$ cat src/rtl/pipe_ctrl.sv
// rtl/pipe_ctrl.sv - pipeline stall/flush controller with exception redirect
//
// Purpose:
//   Merges per-stage stall requests into a thermometer-coded stall bus and
//   turns a MEM-stage exception into a one-cycle pipeline-wide flush with a
//   redirect PC. Also keeps free-running counters of stalled and flush cycles.
//
// Ports:
//   clk           in   1   system clock, rising edge
//   rst           in   1   synchronous, active-high reset
//   stallreq_if   in   1   fetch stall request (icache miss)
//   stallreq_id   in   1   decode stall request (load-use)
//   stallreq_ex   in   1   execute stall request (mul/div busy)
//   stallreq_mem  in   1   memory stall request (dcache miss)
//   excepttype_i  in  32   exception code from MEM, 0 = none
//   cp0_epc_i     in  32   current CP0 EPC
//   stall         out  6   bit0 PC .. bit5 WB, 1 = hold
//   flush         out  1   flush all stage registers
//   new_pc        out 32   redirect PC, meaningful only while flush = 1
//   stall_cycles  out 32   cycles with stall[0] = 1 (wraps)
//   flush_count   out 16   flush pulses issued (wraps)

module pipe_ctrl #(
   parameter logic [31:0] EXC_VECTOR = 32'hBFC00380,
   parameter logic [31:0] ERET_CODE  = 32'h0000000E
) (
   input  logic        clk,
   input  logic        rst,
   input  logic        stallreq_if,
   input  logic        stallreq_id,
   input  logic        stallreq_ex,
   input  logic        stallreq_mem,
   input  logic [31:0] excepttype_i,
   input  logic [31:0] cp0_epc_i,
   output logic [5:0]  stall,
   output logic        flush,
   output logic [31:0] new_pc,
   output logic [31:0] stall_cycles,
   output logic [15:0] flush_count
);

   typedef enum logic [1:0] {
      IDLE    = 2'd0,
      CAPTURE = 2'd1,
      FLUSH   = 2'd2
   } state_t;

   // Stall patterns: a requesting stage holds itself and everything older.
   localparam logic [5:0] STALL_NONE = 6'b000000;
   localparam logic [5:0] STALL_IF   = 6'b000011;
   localparam logic [5:0] STALL_ID   = 6'b000111;
   localparam logic [5:0] STALL_EX   = 6'b001111;
   localparam logic [5:0] STALL_MEM  = 6'b011111;

   state_t      state_q, state_d;
   logic [31:0] exc_code_q, exc_code_d;
   logic [31:0] epc_q, epc_d;
   logic [31:0] stall_cycles_q, stall_cycles_d;
   logic [15:0] flush_count_q, flush_count_d;

   logic [5:0]  req_stall;
   logic        exc_pending;

   // Youngest-stage-wins priority: a MEM stall must also freeze EX/ID/IF.
   always_comb begin
      req_stall = STALL_NONE;
      if (stallreq_mem) begin
         req_stall = STALL_MEM;
      end else if (stallreq_ex) begin
         req_stall = STALL_EX;
      end else if (stallreq_id) begin
         req_stall = STALL_ID;
      end else if (stallreq_if) begin
         req_stall = STALL_IF;
      end
   end

   assign exc_pending = (excepttype_i != 32'd0);

   // Next-state and output logic.
   always_comb begin
      state_d    = state_q;
      exc_code_d = exc_code_q;
      epc_d      = epc_q;
      stall      = STALL_NONE;
      flush      = 1'b0;
      new_pc     = 32'd0;

      case (state_q)
         IDLE: begin
            stall = req_stall;
            // While MEM is stalled the excepting instruction is still held
            // there, so the capture waits until the stall releases.
            if (exc_pending && !stallreq_mem) begin
               state_d    = CAPTURE;
               exc_code_d = excepttype_i;
               epc_d      = cp0_epc_i;
            end
         end
         CAPTURE: begin
            // Freeze everything up to MEM for one cycle so the redirect PC
            // is resolved from registered values before the flush.
            stall   = STALL_MEM;
            state_d = FLUSH;
         end
         FLUSH: begin
            flush   = 1'b1;
            new_pc  = (exc_code_q == ERET_CODE) ? epc_q : EXC_VECTOR;
            state_d = IDLE;
         end
         default: begin
            state_d = IDLE;
         end
      endcase
   end

   // Counters track the outputs actually presented this cycle.
   always_comb begin
      stall_cycles_d = stall_cycles_q;
      flush_count_d  = flush_count_q;
      if (stall[0]) begin
         stall_cycles_d = stall_cycles_q + 32'd1;
      end
      if (flush) begin
         flush_count_d = flush_count_q + 16'd1;
      end
   end

   always_ff @(posedge clk) begin
      if (rst) begin
         state_q        <= IDLE;
         exc_code_q     <= 32'd0;
         epc_q          <= 32'd0;
         stall_cycles_q <= 32'd0;
         flush_count_q  <= 16'd0;
      end else begin
         state_q        <= state_d;
         exc_code_q     <= exc_code_d;
         epc_q          <= epc_d;
         stall_cycles_q <= stall_cycles_d;
         flush_count_q  <= flush_count_d;
      end
   end

   assign stall_cycles = stall_cycles_q;
   assign flush_count  = flush_count_q;

endmodule
$ cat config.mk
export PLATFORM = ihp-sg13g2
export DESIGN_NAME = pipe_ctrl
export DESIGN_NICKNAME = d
export VERILOG_FILES = /design/src/rtl/pipe_ctrl.sv
export SDC_FILE = /design/constraint.sdc
export NUM_CORES = 1
export LEC_CHECK = 0
export BUFFER_PORTS_ARGS = -buffer_cell sg13g2_buf_4
export CELL_PAD_IN_SITES_DETAIL_PLACEMENT = 1
export CELL_PAD_IN_SITES_GLOBAL_PLACEMENT = 2
export CORE_UTILIZATION = 30
export CTS_BUF_LIST = sg13g2_buf_2
export CTS_CLUSTER_DIAMETER = 80
export DETAILED_ROUTE_END_ITERATION = 12
export HOLD_SLACK_MARGIN = 0.03
export PLACE_DENSITY_LB_ADDON = 0.3
export REMOVE_ABC_BUFFERS = 1
export SYNTH_ARGS = -nofsm -noshare
export SYNTH_HDL_FRONTEND = slang
export SYNTH_SLANG_ARGS = --single-unit
export TNS_END_PERCENT = 1
$ cat constraint.sdc
create_clock -name clk -period 2 [get_ports clk]
set_input_delay 0.3 -clock clk [delete_from_list [all_inputs] [get_ports clk]]
set_output_delay 0.3 -clock clk [all_outputs]
set_load 0.02 [all_outputs]
# Word level (Yosys, flattened, before mapping)
# Index checks and enable logic that the tools add are counted.
# totals
regBits	114
input_bits	70
output_inout_bits	87
wordCells	26
# classes
reduce_logical	5
n_mux	10
eq_ne	4
n_addsub	2
# op_table
operator	n
$mux 32	2
$add 32x1->32 const B	1
$eq 32x4->1 const B	1
$reduce_bool 32->1	1
$add 16x1->16 const B	1
$pmux 6 s2	1
$mux 5	1
$mux 2	2
$mux 4	1
$pmux 2 s2	1
$mux 3	1
$eq 2x1->1 const B	1
$eq 2x2->1 const B	1
$logic_not 2->1	1
$ne 2x2->1 const B	1
$reduce_and 2->1	1
$logic_and 1x1->1	1
$logic_not 1->1	1
$mux 1	1

# Depth between registers and ports, before layout
# Gate-level depths: netlist of the first run.
# logic_depth
word_depth	5
mapped_depth	9
mapped_depth_nobuf	5

# Worst setup path before layout of the first run
# No wires, ideal clock.
# synth_timing
path_type	reg2reg
startpoint	reg stall_cycles_q[0] (netlist: stall_cycles[0])
endpoint	reg stall_cycles_q[28] (netlist: stall_cycles[28])
period_less_slack_ns	1.360
slack_ns	0.640
n_path_buf	4
arrival_time_ns	1.238
required_time_ns	1.878
stages_incl_launch_ff	10
setup_time_ns	0.122
cell_sequence	dfrbpq_1 and2_1 buf_2 and3_1 buf_4 nand3_1 buf_2 buf_4 nor4_2 mux2_1
# synth_between
elab_chain_cells	1
# synth_rtl
element	line	source
start, declared	58	logic [31:0] stall_cycles_q, stall_cycles_d;
start signal, assigned	140	stall_cycles_q <= stall_cycles_d;
$add 32x1->32	122	stall_cycles_d = stall_cycles_q + 32'd1;
# Every way passes these cells.
# A chain may end at the register's enable or synchronous reset.

# Worst setup path after layout of the first run
# layout_timing
startpoint	reg exc_code_q[29]
endpoint	out new_pc[2]
# layout_between
elab_chain_cells	3
# layout_rtl
element	line	source
start, declared	56	logic [31:0] exc_code_q, exc_code_d;
start signal, assigned	138	exc_code_q <= exc_code_d;
$eq 32x4->1	108	new_pc = (exc_code_q == ERET_CODE) ? epc_q : EXC_VECTOR;
$mux 32	108	
$mux 32	89	case (state_q)
end, declared	37	output logic [31:0] new_pc,
# Every way passes these cells.

==> results of run 1 <==
[through the flow]
step,instances,TNS (ns),area [sq um]
finish,1032,0,15150
detailed placement,903,0,13340
global placement,903,0,13340
global route,1032,-2.324,15150
floorplan,691,-4.816,10610
CTS,998,-0.009664,14460
[registers in the layout (all words and copies together) (netlist names)]
name and flops:
flush_count 16, state_q 2, exc_code_q 32, stall_cycles 32
epc_q 32
[layer usage]
metal | GRT usage | wire, microns | up-vias
Metal2 | 0.1840 | 14880 | 2373
Metal5 | 0 | 0 | -
Metal3 | 0.1081 | 10780 | 42
Metal4 | 0 | 304 | 0
Metal1 | - | - | 2852
[cell usage in the layout, fill, tap and decap left out, drive strengths merged]
cell / count
buf: 264
nand2: 144
tiehi: 114
dfrbpq: 114
a21oi: 92
dlygate4sd3: 63
nor2: 41
inv: 39
xor2: 24
and2: 24
nand4: 19
nor4: 19
nand3: 14
o21ai: 13
or3: 8
xnor2: 7
and4: 6
and3: 6
nor3: 6
nor2b: 5
mux2: 4
nand2b: 2
nand3b: 2
a21o: 1
tielo: 1
[cell type report]
class	instances	area, sq um
clock buffer	49	444.5
clock inverter	14	76.20
fill	2335	18210
inverter	25	136.1
multi-input combinational	437	4130
sequential	114	5594
tie	115	834.6
timing repair buffer	278	3935
[kinds of logic after synthesis]
logic type	share of synthesized area
buf+inv	0.05336
simple gates	0.2513
xor+xnor	0.04411
other cells	0.001423
flops	0.5475
compound gates	0.09516
mux	0.007115
[worst paths after layout]
check	from	to	slack, ns	cells past startpoint
worst max-delay path	exc_code_q[29]	new_pc[2]	0.08	8
worst min-delay path	excepttype_i[29]	exc_code_q[29]	0.09	3
worst max register to register	stall_cycles[12]	stall_cycles[30]	0.39	7
worst min register to register	exc_code_q[9]	exc_code_q[9]	0.30	2
[worst max-delay path: stages, from the launching register on]
cell and delay (ns):
sg13g2_dfrbpq_2 0.20, sg13g2_nor4_2 0.13, sg13g2_nand4_1 0.15, sg13g2_nor4_2 0.20, sg13g2_and2_2 0.17, sg13g2_buf_8 0.09, sg13g2_buf_16 0.07, sg13g2_and2_1 0.10
sg13g2_buf_8 0.08
[report_power, final]
| part | internal, mW | switching, mW |
|---|---|---|
| Sequential | 3.18 | 0.0346 |
| Clock | 0.500 | 0.609 |
| Combinational | 0.223 | 0.212 |
| Total | 3.90 | 0.856 |
[what timing repair did]
action,CTS,global route
hold buffers,31,32
pin swaps,5,5
setup buffers,1,2
resized for setup,13,22
hold endpoints to repair,31,32
setup endpoints to repair,26,30
==> results.txt, run 1 <==
The flow ran to the end, but the final reports show violations. The final reports fail on fanout limit. The pre-antenna-repair detailed-routing pass consisted of 4 iterations. The number of global-route vias before repair came to 5773. The flop and latch count out of synthesis came out at 114.

The layout net count came out at 1090. At the worst endpoint, the required time is 1.70 ns. The total count of max-transition violations in the final report came out at 0. The total overflow left after global routing is 0. The number of cells produced by synthesis is roughly 620. The die outline height came out at 219.4 microns. The worst setup path is of the reg2out kind. The worst-case hold slack came out at 0.08739 ns. The type of element capturing the critical path is an output port. The final setup violation count came out at 0. For this run, the register share of the synthesized area comes to 0.5475. The number of input and output port buffers inserted came out at 155. The initial antenna violation count came to 0. The count of max-cap constraint violations came out at 0.

The number of max-fanout violations in the final report came out at 1. Among all flip-flop cells after synthesis, the most frequent one is sg13g2_dfrbpq_1. Counting instances in the post-synthesis netlist gives the leading cell types as sg13g2_nand2_1 (143), sg13g2_dfrbpq_1 (114), sg13g2_a21oi_1 (91). The layout overhead on the synthesized area came out at 48.52%. Dividing total power by cell area gives a power density of between 300 and 400 mW/mm^2.

The number of diodes came out at 0. TritonCTS built the clock tree. The detail route stage leaves a number of antenna-violating nets equal to 0. The number of endpoints with negative hold slack in the final report is 0. In this run the count of I/O pins placed on the die edge is 157. The mean routed wirelength per cell came out at 25.17 microns. The number of warning messages in the yosys log is 1. The HPWL after detailed placement is 20350 microns. The cell sitting at the root of the clock tree is a sg13g2_buf_2. The global placer's final weighted congestion came out at 0.5381. The fraction of post-synthesis cell area in the top cell type by area is 0.5475. The largest clock skew in the final design came out at 0.01725 ns. Of all nets on the critical path, the largest fanout is 8. Clock tree synthesis inserted a total of 49 buffers. The share of final-layout standard cells stronger than drive strength 1 came out at 0.2316. Ranked by total cell area, the synthesized netlist is headed by sg13g2_dfrbpq_1 (55%), sg13g2_nand2_1 (10%), sg13g2_a21oi_1 (8.1%), sg13g2_xor2_1 (3.4%), sg13g2_nor2_1 (2.9%). Among all cell types in the netlist, the one instantiated most often is sg13g2_nand2_1. STA classifies the critical path startpoint as a register.

Once routing completed, OpenROAD measured the worst setup slack at 0.07909 ns. Headroom to the max-slew limit came out at 0.8297. The detail-routed via count per cell came out at 5.104. Setup repair after global routing could not meet its margin everywhere. At the pin with the least slew margin, the transition time is 0.4270 ns.

The total chip power is 4.758 mW. The period utilization is 0.9605. OpenSTA, run right after detailed placement, puts the worst setup slack at 0.2181 ns. The core occupancy in the finished layout came out at 0.4542. The largest net degree at the start of global routing is 17. The final wirelength came out at ~26000 microns. From left edge to right edge, the die measures 219.4 microns. The first global-routing pass estimated 39490 microns of wire. The tap cell count is 0. The post-synth design cell area came out at slightly above 0.01 sq mm. The buffer levels on the longest clock path is 3.

Across every metal layer, demand over resource in global routing totals 0.07099. The synthesized netlist contains 31 unique library cells. At the worst endpoint, the arrival time is 1.62 ns. The floorplan has 48 rows.

The achievable clock frequency is 520.6 MHz. The worst-case vdd ir drop is 3.286 mV. The area of the core came out at 0.03336 sq mm.

The number of clock sinks seen by CTS is 114. The floorplan step defined a die boundary enclosing roughly 0.048 sq mm. The leakage power figure is 1141 nW. The synthesized area divided by synthesized cell count is between 15 and 20 sq um. The maximum level of the CTS H-tree came out at 5. The later-pin clock latency in the skew report came out at 0.43 ns. The first routing iteration left 223 violations. The min-delay analysis places its worst path in the category in2reg. sg13g2_dfrbpq_1 takes more of the synthesized area than any other cell. The routed layout has 5267 vias.

The starting utilization of the core area is 0.3058. The final critical-path required period is slightly below 2 ns. Clock-pin slew was measured on the worst setup and hold paths at around 0.050 ns. The number of remaining DRC errors came out at 0.
Note: power is estimated with default switching activity, not from simulation.
==> inputs of run 2 (changes only) <==
--- a/config.mk
+++ b/config.mk
@@ -13,7 +13,7 @@
 export CTS_CLUSTER_DIAMETER = 80
 export DETAILED_ROUTE_END_ITERATION = 12
 export HOLD_SLACK_MARGIN = 0.03
-export PLACE_DENSITY_LB_ADDON = 0.3
+export PLACE_DENSITY_LB_ADDON = 0.25
 export REMOVE_ABC_BUFFERS = 1
 export SYNTH_ARGS = -nofsm -noshare
 export SYNTH_HDL_FRONTEND = slang
==> results.txt, run 2 (synthesis gave the netlist of run 1 again) <==
The critical path is of the reg2out type. The count of max-cap constraint violations came out at 0 (unchanged). The number of diodes came out at 0 (unchanged). The number of max-fanout violations in the final report is 1 (unchanged). The number of remaining DRC errors came out at 0 (unchanged). The beginning of the worst hold path is rst.

The number of cells on the worst hold path is 3 (unchanged). Setup repair after global routing could not meet its margin everywhere. The max-slew headroom at the worst pin was 0.8307 (+0.001046). Leaving out fill and tap cells, the most frequent cells in the layout are sg13g2_nand2_1 (142), sg13g2_buf_4 (137), sg13g2_tiehi (114). The total count of max-transition violations in the final report was 0 (unchanged). The kind of start point of the critical path is a register. The initial antenna violation count came out at 0 (unchanged). The layout overhead on the synthesized area came out at 49.34%. The first-pass GRT wire length is 39820 microns (+0.84%). The final wirelength is 26320 microns (+1.3%). The endpoint of the worst hold path is stall_cycles[28]. The detailed-routed wire length on Metal3 is 10890 microns (+0.96%). The required time of the worst setup path is 1.70 ns (about the same). The most frequent standard cell in the layout excluding fill and tap cells is sg13g2_nand2_1. The maximum fanout count along the critical path came out at 8 (unchanged). The final critical-path required period came out at 1.921 ns (+0.0001663 ns). The type of element capturing the critical path is an output port.

The tap cell count is 0 (unchanged). The die footprint is 0.04813 sq mm (unchanged). The period utilization came out at 0.9605 (about the same).

The later-pin clock latency in the skew report is 0.43 ns (about the same). The number of endpoints with negative hold slack in the final report is 0 (unchanged). The total routing usage reported by global routing is 0.07248 (+0.001489). The number of buffers added by the clock tree synthesis step is 49 (unchanged). In this run the critical register-to-register path is launched from stall_cycles[12]. The largest clock skew in the final design was 0.01578 ns (-0.001474 ns). The total number of placement rows came out at 48 (unchanged). The transition time of the tightest slew-check pin came out at 0.4244 ns (-0.002624 ns). The residual antenna-violating net count after detailed routing came out at 0 (unchanged). The power density over the cells is 314.5 mW/mm^2 (+0.16%).

The global placer's final weighted congestion came to 0.5164 (-4.0%). The number of input and output port buffers inserted is 155 (unchanged). The CTS clock-pin slew for the worst setup and hold paths came out at 0.05 ns (about the same). The path depth of the worst reg2reg path is 6 (-1). The achievable clock frequency was 520.5 MHz (about the same). The worst-case vdd ir drop is 5.372 mV (+63%). The area of the core is 0.03336 sq mm (unchanged). The number of clock sinks seen by CTS came out at 114 (unchanged). In this run the clock root is driven by a sg13g2_buf_2. The number of fill cells in the layout came out at 2316 (-0.81%). The total chip power is 4.792 mW (+0.71%). The chip width is 219.4 microns (unchanged).

The via total after detailed routing is 5179 (-1.7%). The first-iteration detailed-routing DRC count came out at 185 (-17%). The first-pass iteration count of the detailed router came out at 4 (unchanged).

The capturing point of the worst reg2reg path is stall_cycles[30]. The overflow left after global routing came out at 0 (unchanged). The buffer levels on the longest clock path came out at 3 (unchanged). The starting utilization of the core area is 0.3058 (unchanged). The leakage power figure came to 1143 nW (+0.12%).

The wire length on Metal2 is 15150 microns (+1.8%). The largest net degree at the start of global routing came out at 17 (unchanged). The final setup violation count is 0 (unchanged).

The core occupancy in the finished layout was 0.4567 (+0.002502). The final reports fail on fanout limit. The layout net count came out at 1093 (+0.28%). The number of global-route vias before repair came out at 5697 (-1.3%).

The sum of Metal4 wire segment lengths after detailed routing is 281 microns (-7.6%). The CTS tree is built. The run finished, with violations left. The maximum level of the CTS H-tree was 5 (unchanged). The worst endpoint data arrival time is 1.62 ns (about the same).

The detail-routed via count per cell came out at 5.004 (-2.0%). The count of boundary I/O pins came out at 157 (unchanged). The die outline height is 219.4 microns (unchanged). The path class of the lowest-slack min-delay path is in2reg.

The mean routed wirelength per cell came out at 25.43 microns (+1.1%). The register-to-register setup slack came out at 0.42 ns (+0.03 ns). The HPWL after detailed placement is 20630 microns (+1.4%). The share of final-layout standard cells stronger than drive strength 1 was 0.2367 (+0.005126).
[run 2: cell count changes in the layout (fill, tap and decap cells not counted), moves of 2 or more]
cell,delta
sg13g2_and2_1,-7
sg13g2_dfrbpq_2,-2
sg13g2_buf_2,-3
sg13g2_a21oi_2,+2
sg13g2_buf_4,-5
sg13g2_dfrbpq_1,+2
sg13g2_and2_2,+7
sg13g2_a21oi_1,-2
sg13g2_buf_1,+4
sg13g2_buf_8,+7
[run 2: worst max path at each step]
| stage | from | end | cells past startpoint |
|---|---|---|---|
| after global routing | exc_code_q[20] | new_pc[20] | 7 |
| after CTS | exc_code_q[5] | new_pc[30] | 7 |
| final | exc_code_q[29] | new_pc[20] | 7 |
| after detailed placement | excepttype_i[18] | epc_q[20] | 8 |
| after floorplan | stallreq_mem | epc_q[0] | 5 |
| after global placement | excepttype_i[18] | epc_q[17] | 8 |
[run 2: layout make-up]
cell class | count | area, sq um | area share
Clock inverter | 14 | 76.20 | 0.005002
Multi-Input combinational cell | 437 | 4151 | 0.2725
Inverter | 25 | 136.1 | 0.008933
Clock buffer | 49 | 444.5 | 0.02918
Sequential cell | 114 | 5590 | 0.3670
Tie cell | 115 | 834.6 | 0.05479
Timing Repair Buffer | 281 | 4001 | 0.2626
[run 2: through the flow]
| step | worst slack [ns] | area [sq um] | cells | TNS [ns] | hold slack, ns |
|---|---|---|---|---|---|
| global placement | 0.2235 | 13310 | 905 | 0 | 0.2836 |
| CTS | -0.001361 | 14540 | 1010 | -0.001361 | 0.03001 |
| floorplan | -0.07524 | 10610 | 691 | -4.816 | 0.2698 |
| global route | -0.1005 | 15230 | 1035 | -1.616 | 0.07187 |
| detailed placement | 0.2087 | 13310 | 905 | 0 | 0.2914 |
| finish | 0.07893 | 15230 | 1035 | 0 | 0.1454 |
[run 2: metal layers]
layer / vias to the layer above / GRT usage / share of wire
Metal1: 2852 / - / -
Metal2: 2294 / 0.1892 / 0.58
Metal3: 33 / 0.1093 / 0.41
Metal4: 0 / 0 / 0.011
Metal5: - / 0 / 0
[run 2: critical path, stage by stage (launching register included)]
cell             delay [ns]
sg13g2_dfrbpq_2        0.20
sg13g2_nor4_2          0.14
sg13g2_nand4_1         0.14
sg13g2_nor4_2          0.21
sg13g2_and2_2          0.20
sg13g2_buf_8           0.10
sg13g2_and2_1          0.12
sg13g2_buf_8           0.09
[run 2: report_power, final]
group          internal (mW)  switching, mW
Combinational          0.224          0.212
Clock                  0.501          0.644
Sequential              3.18         0.0342
Total                   3.90          0.890
[run 2: timing repair]
action | CTS | global route
gates cloned | 0 | 0
pin swaps | 3 | 6
resized for setup | 10 | 45
setup buffers | 1 | 2
hold endpoints to repair | 41 | 23
setup endpoints to repair | 23 | 29
hold buffers | 41 | 23
==> inputs of run 3 (changes only) <==
--- a/config.mk
+++ b/config.mk
@@ -5,7 +5,7 @@
 export SDC_FILE = /design/constraint.sdc
 export NUM_CORES = 1
 export LEC_CHECK = 0
-export BUFFER_PORTS_ARGS = -buffer_cell sg13g2_buf_4
+export BUFFER_PORTS_ARGS = -buffer_cell sg13g2_buf_2
 export CELL_PAD_IN_SITES_DETAIL_PLACEMENT = 1
 export CELL_PAD_IN_SITES_GLOBAL_PLACEMENT = 2
 export CORE_UTILIZATION = 30
==> results.txt, run 3 (synthesis gave the netlist of run 1 again) <==
The total chip power was 4.749 mW (-0.88%). The chip width came out at 219.4 microns (unchanged). The Metal3 global-route usage came to 0.1079 (-0.001353).

The total count of max-transition violations in the final report came out at 0 (unchanged). The layout overhead on the synthesized area is 40.66%. The total number of placement rows came out at 48 (unchanged).

The core occupancy in the finished layout is 0.4302 (-0.02654). The sequential share of power came to 0.675 (+0.005). The power density over the cells came out at 331.0 mW/mm^2 (+5.2%). The number of input and output port buffers inserted is 155 (unchanged).

The number of remaining DRC errors is 0 (unchanged). The period utilization is 0.9748 (+0.01427). The top cell types in the final layout, fill and taps aside, are sg13g2_buf_2 (202), sg13g2_nand2_1 (143), sg13g2_tiehi (114). The largest individual stage delay along the critical path comes from the cell sg13g2_nor4_2. The HPWL after detailed placement is 19980 microns (-3.2%).

The tree is rooted in a sg13g2_buf_2. The achievable clock frequency came out at 512.9 MHz (-1.5%). Traced cell by cell, the critical path runs through nor4_2, nand4_1, nor4_2, and2_2, buf_8, and2_1, buf_2. The fraction of Metal4 tracks used by global routing came to 0 (unchanged). The starting utilization of the core area is 0.3058 (unchanged). The maximum level of the CTS H-tree is 5 (unchanged). The leakage power figure was 1167 nW (+2.2%). The via total after detailed routing is 5309 (+2.5%).

The initial antenna violation count is 0 (unchanged). The transition time of the tightest slew-check pin came to 0.4218 ns (-0.002597 ns). The largest net degree at the start of global routing is 17 (unchanged). The switching share of power is 0.1865 (+0.0006294). The stage delay of the slowest cell on the critical path came out at 0.23 ns (+0.02 ns).

The net switching power came out at 885.6 uW (-0.55%). The worst-case vdd ir drop came out at 4.221 mV (-21%). The path class of the lowest-slack min-delay path is in2reg. The number of non-filler instances in the completed layout is 1034 (-0.097%). The first-pass iteration count of the detailed router came to 4 (unchanged). The worst endpoint data arrival time was 1.65 ns (+0.03 ns).

The first-pass GRT wire length is 39230 microns (-1.5%). The number of placed instances with taps included came to 903 (-0.22%). The flow ran to the end, but the final reports show violations. The number of fill cells in the layout is 2396 (+3.5%).

The sum of negative setup slack is 0 ns (unchanged). The kind of start point of the critical path is a register. The mean routed wirelength per cell was 25.25 microns (-0.70%). The routing usage on Metal2 is 0.1843 (-0.004851).

The total non-filler cell area in the finished layout came out at 0.01435 sq mm (-5.8%). The CTS clock-pin slew for the worst setup and hold paths is 0.05 ns (about the same). The number of clock sinks seen by CTS came out at 114 (unchanged). TritonCTS built the clock tree. The clock network fraction of design power is 0.241 (+0.002).

The share of final-layout standard cells stronger than drive strength 1 is 0.2292 (-0.007508). The layout net count is 1092 (-0.091%). The buffer levels on the longest clock path is 3 (unchanged).

The worst setup path is captured at an output port. The area of the core is 0.03336 sq mm (unchanged). The count of boundary I/O pins is 157 (unchanged). The most frequent cell on the critical path is sg13g2_nor4_2. The die footprint came out at 0.04813 sq mm (unchanged). The internal power consumption is 3.863 mW (-0.96%). In this run the most used layer during global routing was Metal2. The library cell used most frequently in the layout, excluding fill and tap cells, is sg13g2_buf_2. The detail-routed via count per cell is 5.134 (+2.6%). The global placer's final weighted congestion came out at 0.5129 (-0.68%).

The placement-stage cell area is 0.01248 sq mm (-6.2%). The largest clock skew in the final design is 0.01424 ns (-0.001536 ns). The combinational power share came to 0.083 (-0.008). The overflow left after global routing came out at 0 (unchanged). The tap cell count came out at 0 (unchanged).

The residual antenna-violating net count after detailed routing was 0 (unchanged). The final wirelength is 26110 microns (-0.79%). The required time of the worst setup path is 1.70 ns (about the same). The later-pin clock latency in the skew report is 0.43 ns (about the same). The category of the critical setup timing path is reg2out. The number of max-fanout violations in the final report came out at 1 (unchanged). The final setup violation count came out at 0 (unchanged). The first-iteration detailed-routing DRC count was 208 (+12%).

The total routing usage reported by global routing is 0.07103 (-0.001449). The count of max-cap constraint violations came out at 0 (unchanged). The final critical-path required period is 1.950 ns (+0.02855 ns).

The final reports fail on fanout limit. The max-slew headroom at the worst pin is 0.8318 (+0.001036). The maximum fanout count along the critical path is 7 (-1). The number of global-route vias before repair is 5631 (-1.2%).

The number of diodes is 0 (unchanged). The die outline height was 219.4 microns (unchanged). The number of endpoints with negative hold slack in the final report came out at 0 (unchanged).

The number of buffers added by the clock tree synthesis step is 49 (unchanged). Setup repair after global routing could not meet its margin everywhere.
-- run 3: routing by layer --
layer | part of all wire | wire length [microns] | vias up
Metal1 | - | - | 2849
Metal2 | 0.57 | 14990 | 2418
Metal3 | 0.41 | 10830 | 42
Metal4 | 0.011 | 289 | 0
Metal5 | 0 | 0 | -
-- run 3: metrics by stage --
stage | setup slack [ns] | hold slack (ns)
floorplan | -0.07524 | 0.2698
global placement | 0.2985 | 0.2858
detailed placement | 0.2448 | 0.2932
CTS | -0.02137 | 0.03004
global route | -0.1357 | 0.1774
finish | 0.05038 | 0.2315
-- run 3: what timing repair did --
item / 4_1_cts / 5_1_grt
hold endpoints to repair: 33 / 34
endpoints found under the setup margin: 23 / 32
resized for setup: 19 / 15
hold buffers: 33 / 32
setup buffers: 3 / 0
pin swaps: 5 / 4
-- run 3: area by class of cell --
| class | instances | area (sq um) | share of cell area |
|---|---|---|---|
| clock buffers | 49 | 444.5 | 0.03098 |
| clock inverters | 14 | 76.20 | 0.005311 |
| inverters | 25 | 136.1 | 0.009484 |
| multi-input cells | 437 | 4084 | 0.2846 |
| flip-flops and latches | 114 | 5590 | 0.3896 |
| tie cells | 115 | 834.6 | 0.05817 |
| repair buffers | 280 | 3182 | 0.2218 |
-- run 3: worst paths after layout --
path	startpoint	to	slack (ns)	cells after the start
worst max-delay path	exc_code_q[6]	new_pc[14]	0.05	7
worst min-delay path	stallreq_if	stall_cycles[0]	0.23	5
worst max register to register	state_q[1]	flush_count[12]	0.44	7
worst min register to register	epc_q[25]	epc_q[25]	0.30	2
-- run 3: worst max-delay path, delay by kind of cell (launching register included) --
kind | cells | cell delay [ns]
AND/OR/NAND/NOR | 5 | 0.82
flip-flops | 1 | 0.20
buffers and inverters | 2 | 0.20
-- run 3: power groups by stage --
stage,Clock (mW),Sequential [mW],Combinational (mW)
2_1_floorplan,0,3.24,0.146
3_3_place_gp,0,3.25,0.303
3_5_place_dp,0,3.25,0.310
4_1_cts,1.18,3.20,0.354
5_1_grt,1.31,3.21,0.443
6_report,1.15,3.21,0.396
